<file path="src/rtl/tone_pkg.sv">
// Shared encodings for the tone detector and its consumers: direction codes,
// FSM states and counter widths.
package tone_pkg;

    localparam int unsigned CNT_W      = 8;
    localparam int unsigned LOCK_CNT_W = 4;
    localparam int unsigned NUM_CH     = 5;

    typedef enum logic [1:0] {
        DIR_STRAIGHT = 2'b00,
        DIR_LEFT     = 2'b01,
        DIR_RIGHT    = 2'b10,
        DIR_BACK     = 2'b11
    } tdDir_e;

    typedef enum logic [1:0] {
        ST_IDLE      = 2'b00,
        ST_CANDIDATE = 2'b01,
        ST_LOCKED    = 2'b10
    } tdState_e;

    // Saturating increment for the match/miss counters.
    function automatic logic [LOCK_CNT_W-1:0] satInc(input logic [LOCK_CNT_W-1:0] v);
        return (v == '1) ? v : v + LOCK_CNT_W'(1);
    endfunction

endpackage

</file>
<file path="src/rtl/tone_channel.sv">
// One band-pass channel: 2-flop synchronizer, rising-edge detector and a
// saturating per-window edge counter.
module tone_channel
    import tone_pkg::*;
(
    input  logic             clk,
    input  logic             rstN,
    input  logic             bp,
    input  logic             winClr,
    output logic [CNT_W-1:0] count_c
);

    logic             sync1;
    logic             sync2;
    logic             prev;
    logic             edgePulse;
    logic [CNT_W-1:0] cntQ;

    assign edgePulse = sync2 & ~prev;

    // Count includes this cycle's edge so the window-end decision sees it;
    // on the clear cycle the old window's total is dropped.
    always_comb begin
        count_c = winClr ? CNT_W'(edgePulse) : cntQ;
        if (!winClr && edgePulse && (cntQ != '1)) begin
            count_c = cntQ + CNT_W'(1);
        end
    end

    always_ff @(posedge clk) begin
        if (!rstN) begin
            sync1 <= 1'b0;
            sync2 <= 1'b0;
            prev  <= 1'b0;
            cntQ  <= '0;
        end else begin
            sync1 <= bp;
            sync2 <= sync1;
            prev  <= sync2;
            cntQ  <= count_c;
        end
    end

endmodule

</file>
<file path="src/rtl/tone_detect.sv">
// Tone command detector: measures edge rates on five band-pass channels per
// window and locks a direction after consecutive matching windows.
module tone_detect
    import tone_pkg::*;
#(
    parameter int unsigned WINDOW_CYCLES   = 500_000,
    parameter int unsigned MIN_EDGES       = 20,
    parameter int unsigned CONFIRM_WINDOWS = 3,
    parameter int unsigned RELEASE_WINDOWS = 2
) (
    input  logic       clk,
    input  logic       rstN,
    input  logic       bp1,
    input  logic       bp2,
    input  logic       bp3,
    input  logic       bp4,
    input  logic       bp5,
    output logic       tdEn,
    output logic [1:0] tdDir,
    output logic       tdNew
);

    localparam int unsigned WIN_W = (WINDOW_CYCLES > 1) ? $clog2(WINDOW_CYCLES) : 1;

    logic [WIN_W-1:0]      winCnt;
    logic                  winEnd_c;
    logic                  winClr;
    logic [NUM_CH-1:0]     bpVec;
    logic [NUM_CH-1:0]     active_c;
    logic [CNT_W-1:0]      chCount [NUM_CH];

    logic                  cancel_c;
    logic                  valid_c;
    tdDir_e                dir_c;

    tdState_e              stateQ, stateN;
    tdDir_e                candDirQ, candDirN;
    logic [LOCK_CNT_W-1:0] matchQ, matchN, matchInc;
    logic [LOCK_CNT_W-1:0] missQ, missN, missInc;
    logic                  tdEnN;
    logic [1:0]            tdDirN;
    logic                  tdNewN;

    assign bpVec    = {bp5, bp4, bp3, bp2, bp1};
    assign winEnd_c = (winCnt == WIN_W'(WINDOW_CYCLES - 1));

    // Free-running window timer; edge counters clear the cycle after window end.
    always_ff @(posedge clk) begin
        if (!rstN) begin
            winCnt <= '0;
            winClr <= 1'b0;
        end else begin
            winCnt <= winEnd_c ? '0 : winCnt + WIN_W'(1);
            winClr <= winEnd_c;
        end
    end

    for (genvar i = 0; i < NUM_CH; i++) begin : gChan
        tone_channel uChan (
            .clk    (clk),
            .rstN   (rstN),
            .bp     (bpVec[i]),
            .winClr (winClr),
            .count_c(chCount[i])
        );
        assign active_c[i] = (chCount[i] >= CNT_W'(MIN_EDGES));
    end

    // Exactly one active direction channel and no cancel makes a valid command.
    always_comb begin
        cancel_c = active_c[4];
        valid_c  = 1'b0;
        dir_c    = DIR_STRAIGHT;
        case (active_c[3:0])
            4'b0001: begin valid_c = 1'b1; dir_c = DIR_STRAIGHT; end
            4'b0010: begin valid_c = 1'b1; dir_c = DIR_LEFT;     end
            4'b0100: begin valid_c = 1'b1; dir_c = DIR_RIGHT;    end
            4'b1000: begin valid_c = 1'b1; dir_c = DIR_BACK;     end
            default: ;
        endcase
        if (cancel_c) begin
            valid_c = 1'b0;
        end
    end

    always_ff @(posedge clk) begin
        if (!rstN) begin
            stateQ   <= ST_IDLE;
            candDirQ <= DIR_STRAIGHT;
            matchQ   <= '0;
            missQ    <= '0;
            tdEn     <= 1'b0;
            tdDir    <= 2'b00;
            tdNew    <= 1'b0;
        end else begin
            stateQ   <= stateN;
            candDirQ <= candDirN;
            matchQ   <= matchN;
            missQ    <= missN;
            tdEn     <= tdEnN;
            tdDir    <= tdDirN;
            tdNew    <= tdNewN;
        end
    end

    // Next-state logic; only window-end cycles move the FSM.
    always_comb begin
        stateN   = stateQ;
        candDirN = candDirQ;
        matchN   = matchQ;
        missN    = missQ;
        tdEnN    = tdEn;
        tdDirN   = tdDir;
        tdNewN   = 1'b0;
        matchInc = satInc(matchQ);
        missInc  = satInc(missQ);

        if (winEnd_c) begin
            case (stateQ)
                ST_IDLE: begin
                    if (valid_c) begin
                        stateN   = ST_CANDIDATE;
                        candDirN = dir_c;
                        matchN   = LOCK_CNT_W'(1);
                    end
                end
                ST_CANDIDATE: begin
                    if (valid_c && (dir_c == candDirQ)) begin
                        if (matchInc == LOCK_CNT_W'(CONFIRM_WINDOWS)) begin
                            stateN = ST_LOCKED;
                            matchN = '0;
                            missN  = '0;
                            tdEnN  = 1'b1;
                            tdDirN = candDirQ;
                            tdNewN = 1'b1;
                        end else begin
                            matchN = matchInc;
                        end
                    end else if (valid_c) begin
                        candDirN = dir_c;
                        matchN   = LOCK_CNT_W'(1);
                    end else begin
                        stateN = ST_IDLE;
                        matchN = '0;
                    end
                end
                ST_LOCKED: begin
                    if (cancel_c) begin
                        stateN = ST_IDLE;
                        missN  = '0;
                        tdEnN  = 1'b0;
                    end else if (valid_c && (dir_c == tdDir)) begin
                        missN = '0;
                    end else if (missInc == LOCK_CNT_W'(RELEASE_WINDOWS)) begin
                        stateN = ST_IDLE;
                        missN  = '0;
                        tdEnN  = 1'b0;
                    end else begin
                        missN = missInc;
                    end
                end
                default: stateN = ST_IDLE;
            endcase
        end
    end

endmodule

</file>
<file path="config.mk">
export PLATFORM = asap7
export DESIGN_NAME = tone_detect
export DESIGN_NICKNAME = d
export VERILOG_FILES = /design/src/rtl/tone_pkg.sv /design/src/rtl/tone_channel.sv /design/src/rtl/tone_detect.sv
export SDC_FILE = /design/constraint.sdc
export NUM_CORES = 1
export LEC_CHECK = 0
export ABC_AREA = 0
export BUFFER_PORTS_ARGS = -buffer_cell BUFx3_ASAP7_75t_R
export CAP_MARGIN = 20
export CORE_MARGIN = 1
export CORE_UTILIZATION = 35
export CORNER = WC
export DETAILED_ROUTE_END_ITERATION = 6
export GPL_ROUTABILITY_DRIVEN = 0
export PLACE_DENSITY = 0.53
export RECOVER_POWER = 25
export SETUP_SLACK_MARGIN = 50.0
export SYNTH_ARGS = -nofsm -noshare
export SYNTH_HDL_FRONTEND = slang
export SYNTH_SLANG_ARGS = --single-unit
</file>
<file path="constraint.sdc">
# times in ps, capacitances in fF
create_clock -name clk -period 1160 [get_ports clk]
set_input_delay 58 -clock clk [delete_from_list [all_inputs] [get_ports clk]]
set_output_delay 58 -clock clk [all_outputs]
set_load 0.5 [all_outputs]
</file>
; Word-level counts from Yosys, hierarchy flattened
; Index checks and enable logic that the tools add are counted.
[word_totals]
register_bits = 91
wordCells = 148
[op_classes]
magnitude_cmp = 5
bitwise = 11
reduce_logical = 25
eq_ne = 26
muxes = 44
add_sub_neg = 8
[op_table]
columns = operator, n
row1 = $mux W8, 10
row2 = $add A8 B1 Y8 const B, 5
row3 = $ge A8 B5 Y1 const B, 5
row4 = $mux W4, 10
row5 = $ne A8 B8 Y1 const B, 5
row6 = $add A19 B1 Y19 const B, 1
row7 = $eq A19 B19 Y1 const B, 1
row8 = $mux W2, 9
row9 = $pmux W4 S2, 2
row10 = $eq A4 B2 Y1 const B, 3
row11 = $eq A4 B4 Y1 const B, 3
row12 = $logic_and A1 B1 Y1, 12
row13 = $ne A3 B3 Y1 const B, 4
row14 = $pmux W2 S3, 2
row15 = $reduce_and A4 Y1, 3
row16 = $reduce_and A6 Y1, 2
row17 = $mux W1, 9
row18 = $add A4 B1 Y4 const B, 2
row19 = $ne A2 B2 Y1 const B, 4
row20 = $not A1 Y1, 6
row21 = $reduce_and A3 Y1, 2
row22 = $and A1 B1 Y1, 5
row23 = $eq A2 B2 Y1, 2
row24 = $eq A4 B1 Y1 const B, 1
row25 = other kinds (10), 11

; Longest topological paths before layout
; Gate-level depths: netlist of run 1.
[depth]
depth_word = 14
mapped_depth = 14
depth_no_buf = 11

; Modules after synthesis
; A second synthesis of run 1 with hierarchy kept.
[unflattened]
hier_cells = 635
area_unflattened_um2 = 76.910
[modules_own_cells]
columns = module, seq_area_each_um2, cells_each, n_inst, area_per_inst_um2
row1 = tone_channel, 3.208, 70, 5, 8.500
row2 = tone_detect, 10.498, 285, 1, 34.409

; Least setup slack after synthesis of run 1
; OpenSTA, ideal clock, no wires.
[synth_timing]
path_type = register to register
startpoint = register gChan[2].uChan.cntQ[2]
endpoint = register missQ[0]
stages_incl_launch_ff = 13
setup_time_ps = 26.8
period_less_slack_ps = 742.4
arrival_time_ps = 715.6
path_buffers = 1
slack_ps = 417.6
cell_sequence = DFFHQNx1 OR4x2 OR3x1 OR3x1 AO221x2 AND2x4 AO32x1 AOI22x1 AOI211x1 OAI21x1 OR3x1 OA211x2 BUFx6f
[synth_between]
elab_chain_cells = 12
[synth_rtl]
columns = element, line
row1 = "start, declared", tone_channel.sv:17  ; logic [CNT_W-1:0] cntQ;
row2 = "start signal, assigned", tone_channel.sv:40  ; cntQ <= count_c;
row3 = branches (longest 2 deep; another with $add A8 B1 Y8), n/a
row4 = $mux W8 *, tone_channel.sv:25  ; if (!winClr && edgePulse && (cntQ != '1)) begin
row5 = $ge A8 B5 Y1 *, tone_detect.sv:66  ; assign active_c[i] = (chCount[i] >= CNT_W'(MIN_EDGES));
row6 = $eq A4 B4 Y1 (tied with other cells), tone_detect.sv:74  ; case (active_c[3:0])
row7 = $reduce_or A4 Y1 (no source line), n/a
row8 = $mux W1, tone_detect.sv:74
row9 = $mux W1, tone_detect.sv:81  ; if (cancel_c) begin
row10 = $logic_and A1 B1 Y1, tone_detect.sv:152  ; end else if (valid_c && (dir_c == tdDir)) begin
row11 = $mux W4, tone_detect.sv:152
row12 = $mux W4, tone_detect.sv:148  ; if (cancel_c) begin
row13 = $pmux W4 S2, tone_detect.sv:119  ; case (stateQ)
row14 = "end signal, assigned", tone_detect.sv:99  ; missQ <= missN;
row15 = "end, declared", tone_detect.sv:39  ; logic [LOCK_CNT_W-1:0] missQ, missN, missInc;
; Mark *: on every way between the ends.
; A chain may end at the register's enable or synchronous reset.

; Worst setup path in the final report of run 1
[layout_timing]
startpoint = register winClr
endpoint = register missQ[2]
[layout_between]
elab_chain_cells = 13
[layout_rtl]
columns = element, line
row1 = "start, declared", tone_detect.sv:27  ; logic winClr;
row2 = "start signal, assigned", tone_detect.sv:54  ; winClr <= winEnd_c;
row3 = $logic_not A1 Y1, tone_channel.sv:25
row4 = $logic_and A1 B1 Y1 (2 in series), tone_channel.sv:25
row5 = $mux W8, tone_channel.sv:25
row6 = $ge A8 B5 Y1, tone_detect.sv:66
row7 = $eq A4 B4 Y1 (tied with other cells), tone_detect.sv:74
row8 = $reduce_or A4 Y1 (no source line), n/a
row9 = $mux W1, tone_detect.sv:74
row10 = $mux W1, tone_detect.sv:81
row11 = $logic_and A1 B1 Y1, tone_detect.sv:152
row12 = $mux W4, tone_detect.sv:152
row13 = $mux W4, tone_detect.sv:148
row14 = $pmux W4 S2, tone_detect.sv:119
; Parallel ways exist; a longest one is shown, timed or not.

==> results, run 1 <==
- The final standard cell area without fillers is 75.2 um^2.
- Dividing the detail-routed via count by the number of cells gives 7.05.
- Dividing the final minimum period by the clock period gives 0.727.
- The cell at the root of the clock tree is BUFx4_ASAP7_75t_R.
- The remaining routing DRC violations is 0.
- The internal portion of total power is 92.1 uW.
- In this run the worst path has a maximum fanout of 20.
- The minimum clock period is 843 ps.
- The top-level I/O count is 11.
- The number of pins with negative max-slew slack in the final report is 0.
- The die area is 265 um^2.
- The post-cts repair resize count is 0.
- The number of different library cells used by synthesis comes to 48.
- Clock-pin slew was measured on the worst setup and hold paths at 46 ps.
- The startpoint of the most critical setup path is winClr.
- The sequential cell area is 26.5 um^2.
- The endpoint required time on the critical path is 1238 ps.
- The global router's overall resource usage is 0.0570.
- For the worst-skew pair, the clock arrives at the later sink with an insertion delay of 97 ps.
- For this design the total switching power over the nets is 30.8 uW.
- The worst setup path is launched from a flip-flop.
- The hold buffer count at cts is 5.
- The initial cell density of the core is 0.358.
- Hold is met by 8.88 ps.
- The count of input and output buffers is 10.
- The start-to-end type of the worst setup path is reg2reg.
- Setup violations remaining at the end of the flow were counted as 0.
- The number of hold violations in the final report was 0.
- The worst setup slack for register-to-register paths is 317 ps.
- The fraction of synthesized cell area taken by the top area cell type is 0.372.
- In this run the critical register-to-register path is launched from winClr.
- The post-place instance area is 73.2 um^2.
- For this run, the number of Yosys warnings is 1.
- The core area is 199 um^2.
- The area growth from synthesis to layout is 5.46%.
- The worst hold path begins at bp3.
- At the worst endpoint, the arrival time is 921 ps.
- The measured slew at the worst slew-check pin is 252 ps.
- The first global-routing pass estimated 2.00 mm of wire.
- The clock sink total is 91.
- The setup TNS is 0 ps.
- After filler insertion, the fill cell instance count of the layout stands at 968.
- The total wire length after detailed routing is 1.20 mm.
- The part of the Yosys area used for sequential elements is 0.372.
- The element type at the critical path end is a flip-flop.
- The logic gate share of total power is 0.044.
- The share of total power dissipated in sequential elements is 0.604.
- Of the total power, the clock network draws 0.353.
- By count the netlist is led by 91 x DFFHQNx1_ASAP7_75t_R, 51 x INVx1_ASAP7_75t_R, 46 x AND3x1_ASAP7_75t_R.
- On the final layout, the worst clock skew is 7.87 ps.
- The H-tree depth reported by CTS is 3.
- The total of flip-flops plus latches after synthesis is 91.
- The fmax is 1190 MHz.
- A synthesized cell averages 0.128 um^2.
- The synthesized design spends more area on one cell type than any other, namely DFFHQNx1_ASAP7_75t_R.
- The class of the most critical hold timing path is in2reg.
- The switching share of power is 0.249.
- The floorplan die height is 16.3 um.
- The residual antenna-violating net count after detailed routing is 0.
- The number of instances in the synthesized netlist is 556.
- Among all flip-flop cells after synthesis, the most frequent one is DFFHQNx1_ASAP7_75t_R.
- 0 antenna diodes ended up in the layout.
- The total number of vias is 4704.
- The total half-perimeter wirelength after legalization and detailed placement is 840 um.
- In the final layout, the share of cells above drive strength 1 is 0.259.
- The number of global-route vias before repair is 4311.
- Entering global routing, the biggest net connects 44 pins.
- After synthesis, the cell types taking the most area are DFFHQNx1_ASAP7_75t_R 37%, AND3x1_ASAP7_75t_R 5.6%, AND2x2_ASAP7_75t_R 5.3%, OR3x1_ASAP7_75t_R 4.9%, NAND2x1_ASAP7_75t_R 4.3%.
- The power per cell area is 1650 mW/mm^2.
- Summing all multi-input logic gate instances after layout gives 40.3 um^2.
- For this run, asynchronously set or reset flops after synthesis account for 0.
- The width of the die is 16.3 um.
- In this run the deepest clock path goes through 2 buffers.
- The cell with the most instances after synthesis is DFFHQNx1_ASAP7_75t_R.
- The DRC violation total after the first TritonRoute iteration is 60.
- The standby leakage power is 0.963 uW.
- The length of the first detailed-routing pass in iterations is 4.
- The synthesized netlist occupies a cell area of 71.3 um^2.
- Across the VDD grid, the largest voltage drop is 0.521 mV.
- The post-synthesis net count is 563.
- The standard-cell row count is 52.
- Max-cap violations in this run came to 0.
- The average wire per standard cell is 1.79 um.
- The TritonCTS clock tree is done.
- The flow ran to the end, and the final reports show no timing, DRC or antenna violations.
- Buffers inserted during clock tree synthesis total 9.
- Setup repair after global routing left no endpoint under its margin.
- After clock tree synthesis, the setup repair step added 0 buffers.
- Measured against its own limit, the worst slew margin works out to 0.213.
- After the last flow step, the layout net total stands at 565.
- The leftover overflow at the end of global routing is 0.
through the flow:
stage	power, uW	instances	worst slack (ps)	util
after detailed placement	83.2	646	313	0.367
after floorplan	82.4	556	418	-
final	124	667	317	0.377
after CTS	125	667	309	0.378
after global placement	83.2	646	332	0.367
after global routing	128	667	262	0.377
area by class of cell:
type                       count  share of cell area
multi-input combinational    387               0.536
sequential                    91               0.353
tap                          104              0.0403
inverter                      53              0.0312
timing repair buffer          16              0.0165
clock buffer                  10              0.0149
clock inverter                 6             0.00775
registers in the layout, indices dropped and copies added, names as in the netlist:
register,flops
matchQ,4
tdEn,1
tdDir,2
gChan.uChan.sync1,5
gChan.uChan.prev,5
winCnt,19
missQ,4
tdNew,1
gChan.uChan.cntQ,40
gChan.uChan.sync2,5
winClr,1
stateQ,2
candDirQ,2
critical path, cell delays in order (launching register included):
cell	delay (ps)
DFFHQNx1_ASAP7_75t_R	183
INVx2_ASAP7_75t_R	117
AOI211x1_ASAP7_75t_R	47
OR3x1_ASAP7_75t_R	34
AO21x1_ASAP7_75t_R	92
NOR3x1_ASAP7_75t_R	60
AOI22x1_ASAP7_75t_R	46
AOI211x1_ASAP7_75t_R	79
OAI21x1_ASAP7_75t_R	76
OR4x1_ASAP7_75t_R	45
AND3x2_ASAP7_75t_R	40
worst paths after layout:
kind | depth (start not counted) | endpoint
setup / recovery | 10 | missQ[2]
hold / removal | 3 | gChan[2].uChan.sync1
setup reg to reg | 10 | missQ[2]
hold reg to reg | 1 | gChan[2].uChan.sync2
layer usage:
layer | vias up | share of wire | GRT usage | wire (um)
M6 | 0 | 0 | 0 | 0
M5 | 0 | 0.021 | 0.0185 | 25
M4 | 16 | 0.059 | 0.0106 | 71
M1 | 1960 | - | - | -
M2 | 2565 | 0.44 | 0.138 | 529
M3 | 163 | 0.48 | 0.110 | 568
M7 | - | 0 | 0 | 0
cell families (layout without fill, tap and decap cells):
| family | count (synthesis) | count (layout) | synth area share |
|---|---|---|---|
| flip-flops | 91 | 91 | 0.372 |
| AND/OR/NAND/NOR | 269 | 269 | 0.359 |
| XOR/XNOR | 14 | 14 | 0.0315 |
| buffers and inverters | 78 | 85 | 0.0622 |
| AO/OA/AOI/OAI | 102 | 102 | 0.172 |
| adder cells (fa/ha/maj) | 2 | 2 | 0.00368 |
power groups by stage:
stage | logic [uW] | registers [uW] | clock network [uW]
global placement | 5.22 | 78.0 | 0
floorplan | 4.60 | 77.8 | 0
detailed placement | 5.25 | 78.0 | 0
global route | 5.74 | 74.8 | 47.0
finish | 5.39 | 74.8 | 43.7
CTS | 5.49 | 74.8 | 44.6
layout by cell type (no fill, tap or decap), types with 5 or more instances in the layout:
| cell | n |
|---|---|
| DFFHQNx1_ASAP7_75t_R | 91 |
| INVx1_ASAP7_75t_R | 51 |
| AND3x1_ASAP7_75t_R | 46 |
| AND2x2_ASAP7_75t_R | 43 |
| OR3x1_ASAP7_75t_R | 40 |
| NAND2x1_ASAP7_75t_R | 35 |
| NOR2x1_ASAP7_75t_R | 30 |
| AO21x1_ASAP7_75t_R | 21 |
| OR4x1_ASAP7_75t_R | 20 |
| OAI21x1_ASAP7_75t_R | 19 |
| OA21x2_ASAP7_75t_R | 15 |
| OA211x2_ASAP7_75t_R | 13 |
| AND4x1_ASAP7_75t_R | 13 |
| BUFx2_ASAP7_75t_R | 11 |
| AOI21x1_ASAP7_75t_R | 10 |
| OR2x2_ASAP7_75t_R | 9 |
| BUFx4_ASAP7_75t_R | 9 |
| NOR3x1_ASAP7_75t_R | 8 |
| OR5x1_ASAP7_75t_R | 8 |
| XNOR2x2_ASAP7_75t_R | 7 |
| XOR2x2_ASAP7_75t_R | 7 |
| AND5x1_ASAP7_75t_R | 6 |
| AOI211x1_ASAP7_75t_R | 6 |
| INVx5_ASAP7_75t_R | 5 |
| BUFx3_ASAP7_75t_R | 5 |
Note: power is estimated with default switching activity, not from simulation.
==> inputs of run 2 (changes only) <==
==> constraint.sdc (replaced) <==
# times in ps, capacitances in fF
create_clock -name clk -period 780 [get_ports clk]
set_input_delay 39 -clock clk [delete_from_list [all_inputs] [get_ports clk]]
set_output_delay 39 -clock clk [all_outputs]
set_load 0.5 [all_outputs]
==> results, run 2 (synthesized netlist as in run 1, its figures left out) <==
- The number of nets at the end of the flow is 591 (+4.6%).
- The worst hold path terminates at gChan[4].uChan.sync1.
- The power per cell area is 2580 mW/mm^2 (+57%).
- The standard-cell row count is 52 (unchanged).
- The data arrival time of the critical path is 795 ps (-126 ps).
- The residual antenna-violating net count after detailed routing is 0 (unchanged).
- The final setup violation count is 0 (unchanged).
- The max-slew headroom at the worst pin is 0.227 (+0.0141).
- The top-level I/O count is 11 (unchanged).
- The maximum number of buffers from clock root to sink is 2 (unchanged).
- The final clock skew is 8.98 ps (+1.11 ps).
- The fmax is 1390 MHz (+17%).
- The setup TNS is 0 ps (unchanged).
- The leftover overflow at the end of global routing is 0 (unchanged).
- The global router's overall resource usage is 0.0574 (+0.000435).
- The clock sink total was 91 (unchanged).
- The number of global-route vias before repair is 4415 (+2.4%).
- The largest registers in the layout are gChan.uChan.cntQ (40), winCnt (19).
- The final clock period utilization by the worst path is 0.921 (+0.194).
- The clock latency on the worst-skew pair came to 100 ps (+3 ps).
- The total half-perimeter wirelength after legalization and detailed placement was 864 um (+2.9%).
- Relative to the synthesized area, the layout overhead comes to 10.0%.
- Leaving out fill and tap cells, the most frequent cell in the layout is DFFHQNx1_ASAP7_75t_R.
- The die area is 265 um^2 (unchanged).
- The number of pins with negative max-slew slack in the final report is 0 (unchanged).
- The capturing point of the worst reg2reg path is candDirQ[0].
- The net switching power was 48.1 uW (+56%).
- The average wire per standard cell was 1.79 um (-0.29%).
- The number of maximum-capacitance constraint violations is 0 (unchanged).
- TritonCTS built the clock tree.
- The switching share of power is 0.238 (-0.0114).
- The launching element type of the critical path is a flip-flop.
- The core utilization of the finished layout was 0.393 (+0.0162).
- The maximum vdd drop is 1.10 mV (+110%).
- The global-route wire length before repair was 2.01 mm (+0.25%).
- The clock slew at the register clock pins of the worst setup and hold paths came to 46 ps (about the same).
- The critical path in this run is classified as reg2reg.
- The share of total power in the clock network was 0.409 (+0.056).
- The sequential share of power was 0.548 (-0.056).
- The width of the die is 16.3 um (unchanged).
- The core area is 199 um^2 (unchanged).
- The maximum number of pins on one net before global-route repair is 44 (unchanged).
- The element type at the critical path end is a flip-flop.
- The cell family contributing the most delay on the critical path is simple AND/OR/NAND/NOR gates.
- The TritonCTS buffer count is 9 (unchanged).
- The fraction of final layout cells sized beyond drive strength 1 is 0.295 (+0.0361).
- In this run the most critical hold path is launched from bp5.
- The detail-routed via count per cell is 6.90 (-2.2%).
- The total number of vias was 4779 (+1.6%).
- The worst setup slack for register-to-register paths is 62 ps (-255 ps).
- Setup repair after global routing could not meet its margin everywhere.
- The floorplan die height is 16.3 um (unchanged).
- The measured slew at the worst slew-check pin came to 247 ps (-4.53 ps).
- In the layout the commonest cells are 91 x DFFHQNx1_ASAP7_75t_R, 51 x INVx1_ASAP7_75t_R, 46 x AND3x1_ASAP7_75t_R.
- The largest register by flop count is gChan.uChan.cntQ.
- The depth of the most critical reg-to-reg path came to 11 (+1).
- The standby leakage power came to 1.02 uW (+6.1%).
- The H-tree depth reported by CTS came to 3 (unchanged).
- The DRC violation total after the first TritonRoute iteration came to 108 (+80%).
- The largest individual stage delay along the critical path comes from the cell OR4x2_ASAP7_75t_R.
- The endpoint required time on the critical path was 857 ps (-381 ps).
- The initial cell density of the core is 0.358 (unchanged).
- The remaining routing DRC violations is 0 (unchanged).
- The internal portion of total power is 153 uW (+66%).
- The number of inserted diodes is 0 (unchanged).
- The total wire length after detailed routing is 1.24 mm (+3.6%).
- The count of input and output buffers is 10 (unchanged).
- The source of the worst register-to-register timing path is gChan[2].uChan.cntQ[2].
- The root buffer cell chosen for the clock tree is BUFx4_ASAP7_75t_R.
- The count of cells along the worst hold path was 4 (+1).
- The worst path buffer plus inverter count is 0 (-1).
- The logic gate share of total power is 0.043 (about the same).
- The number of hold violations in the final report is 0 (unchanged).
- The largest fanout on the critical path is 7 (-65%).
- The number of flip-flops under the largest register name is 40 (unchanged).
- The run finished with clean final reports.
- The class of the most critical hold timing path is in2reg.
- The minimum clock period came to 718 ps (-125 ps).
- The length of the first detailed-routing pass in iterations is 4 (unchanged).
- Traced cell by cell, the critical path runs through OR4x2 -> OR3x1 -> OR3x1 -> AO221x2 -> AND2x2 -> XNOR2x2 -> AO22x1 -> AND2x2 -> AND4x2 -> AND4x1 -> OA21x2.
- The critical path's largest stage delay is 92 ps (-90 ps).
-- run 2: cell types whose count changed in the layout (fill, tap and decap cells not counted), sizes merged --
cell / delta
BUF: +26
INV: -4
CKINVDC: +3
AO21: +1
-- run 2: timing repair --
item | 4_1_cts | 5_1_grt
hold buffers | 10 | 0
resized for setup | 1 | 2
setup buffers | 3 | 10
hold endpoints to repair | 5 | 0
setup endpoints to repair | 9 | 8
cloned | 0 | 1
pin swaps | 0 | 2
-- run 2: power groups by stage --
stage          clock network [uW]  registers, uW  logic (uW)
2_1_floorplan                   0            116        6.48
3_3_place_gp                    0            116        7.63
3_5_place_dp                    0            116        7.70
4_1_cts                      84.1            111        8.50
5_1_grt                      87.6            111        9.30
6_report                     82.7            111        8.79
-- run 2: per-layer routing --
metal	track usage	vias up	routed length (um)
M7	0	-	0
M2	0.134	2607	556
M4	0.0146	16	54
M1	-	2014	-
M3	0.113	142	604
M5	0.0178	0	21
M6	0	0	0
-- run 2: through the flow --
stage          cells  worst slack, ps  instance area [um^2]  power [uW]  hold slack, ps
2_1_floorplan    556             50.4                  71.3         122            48.6
3_3_place_gp     653             40.1                  73.7         123            72.1
3_5_place_dp     653             34.5                  73.7         123            72.2
4_1_cts          682             55.0                  77.6         204            8.05
5_1_grt          693             45.5                  78.4         208            3.78
6_report         693             61.8                  78.4         202            12.0
-- run 2: cell type report --
cell class | instances | area (um^2)
Multi-Input combinational cell | 388 | 40.5
Inverter | 53 | 2.35
Clock inverter | 5 | 1.15
Clock buffer | 11 | 1.79
Timing Repair Buffer | 41 | 3.11
Tap cell | 104 | 3.03
Sequential cell | 91 | 26.5
Fill cell | 950 | 121
-- run 2: worst max-delay path by stage --
| stage | depth (start not counted) | startpoint | slack, ps | to |
|---|---|---|---|---|
| 2_1_floorplan | 12 | gChan[2].uChan.cntQ[2] | 50 | missQ[0] |
| 3_3_place_gp | 11 | gChan[1].uChan.cntQ[2] | 40 | candDirQ[0] |
| 3_5_place_dp | 11 | gChan[1].uChan.cntQ[2] | 35 | candDirQ[0] |
| 4_1_cts | 11 | gChan[3].uChan.cntQ[1] | 55 | candDirQ[0] |
| 5_1_grt | 11 | gChan[2].uChan.cntQ[1] | 45 | candDirQ[0] |
| 6_report | 11 | gChan[2].uChan.cntQ[2] | 62 | candDirQ[0] |
-- run 2: worst register-to-register path: stages (launching register included) --
cell and delay [ps]:
DFFHQNx1_ASAP7_75t_R 88, OR4x2_ASAP7_75t_R 93, OR3x1_ASAP7_75t_R 58, OR3x1_ASAP7_75t_R 53, AO221x2_ASAP7_75t_R 73, AND2x2_ASAP7_75t_R 46, XNOR2x2_ASAP7_75t_R 50, AO22x1_ASAP7_75t_R 47
AND2x2_ASAP7_75t_R 42, AND4x2_ASAP7_75t_R 65, AND4x1_ASAP7_75t_R 50, OA21x2_ASAP7_75t_R 32
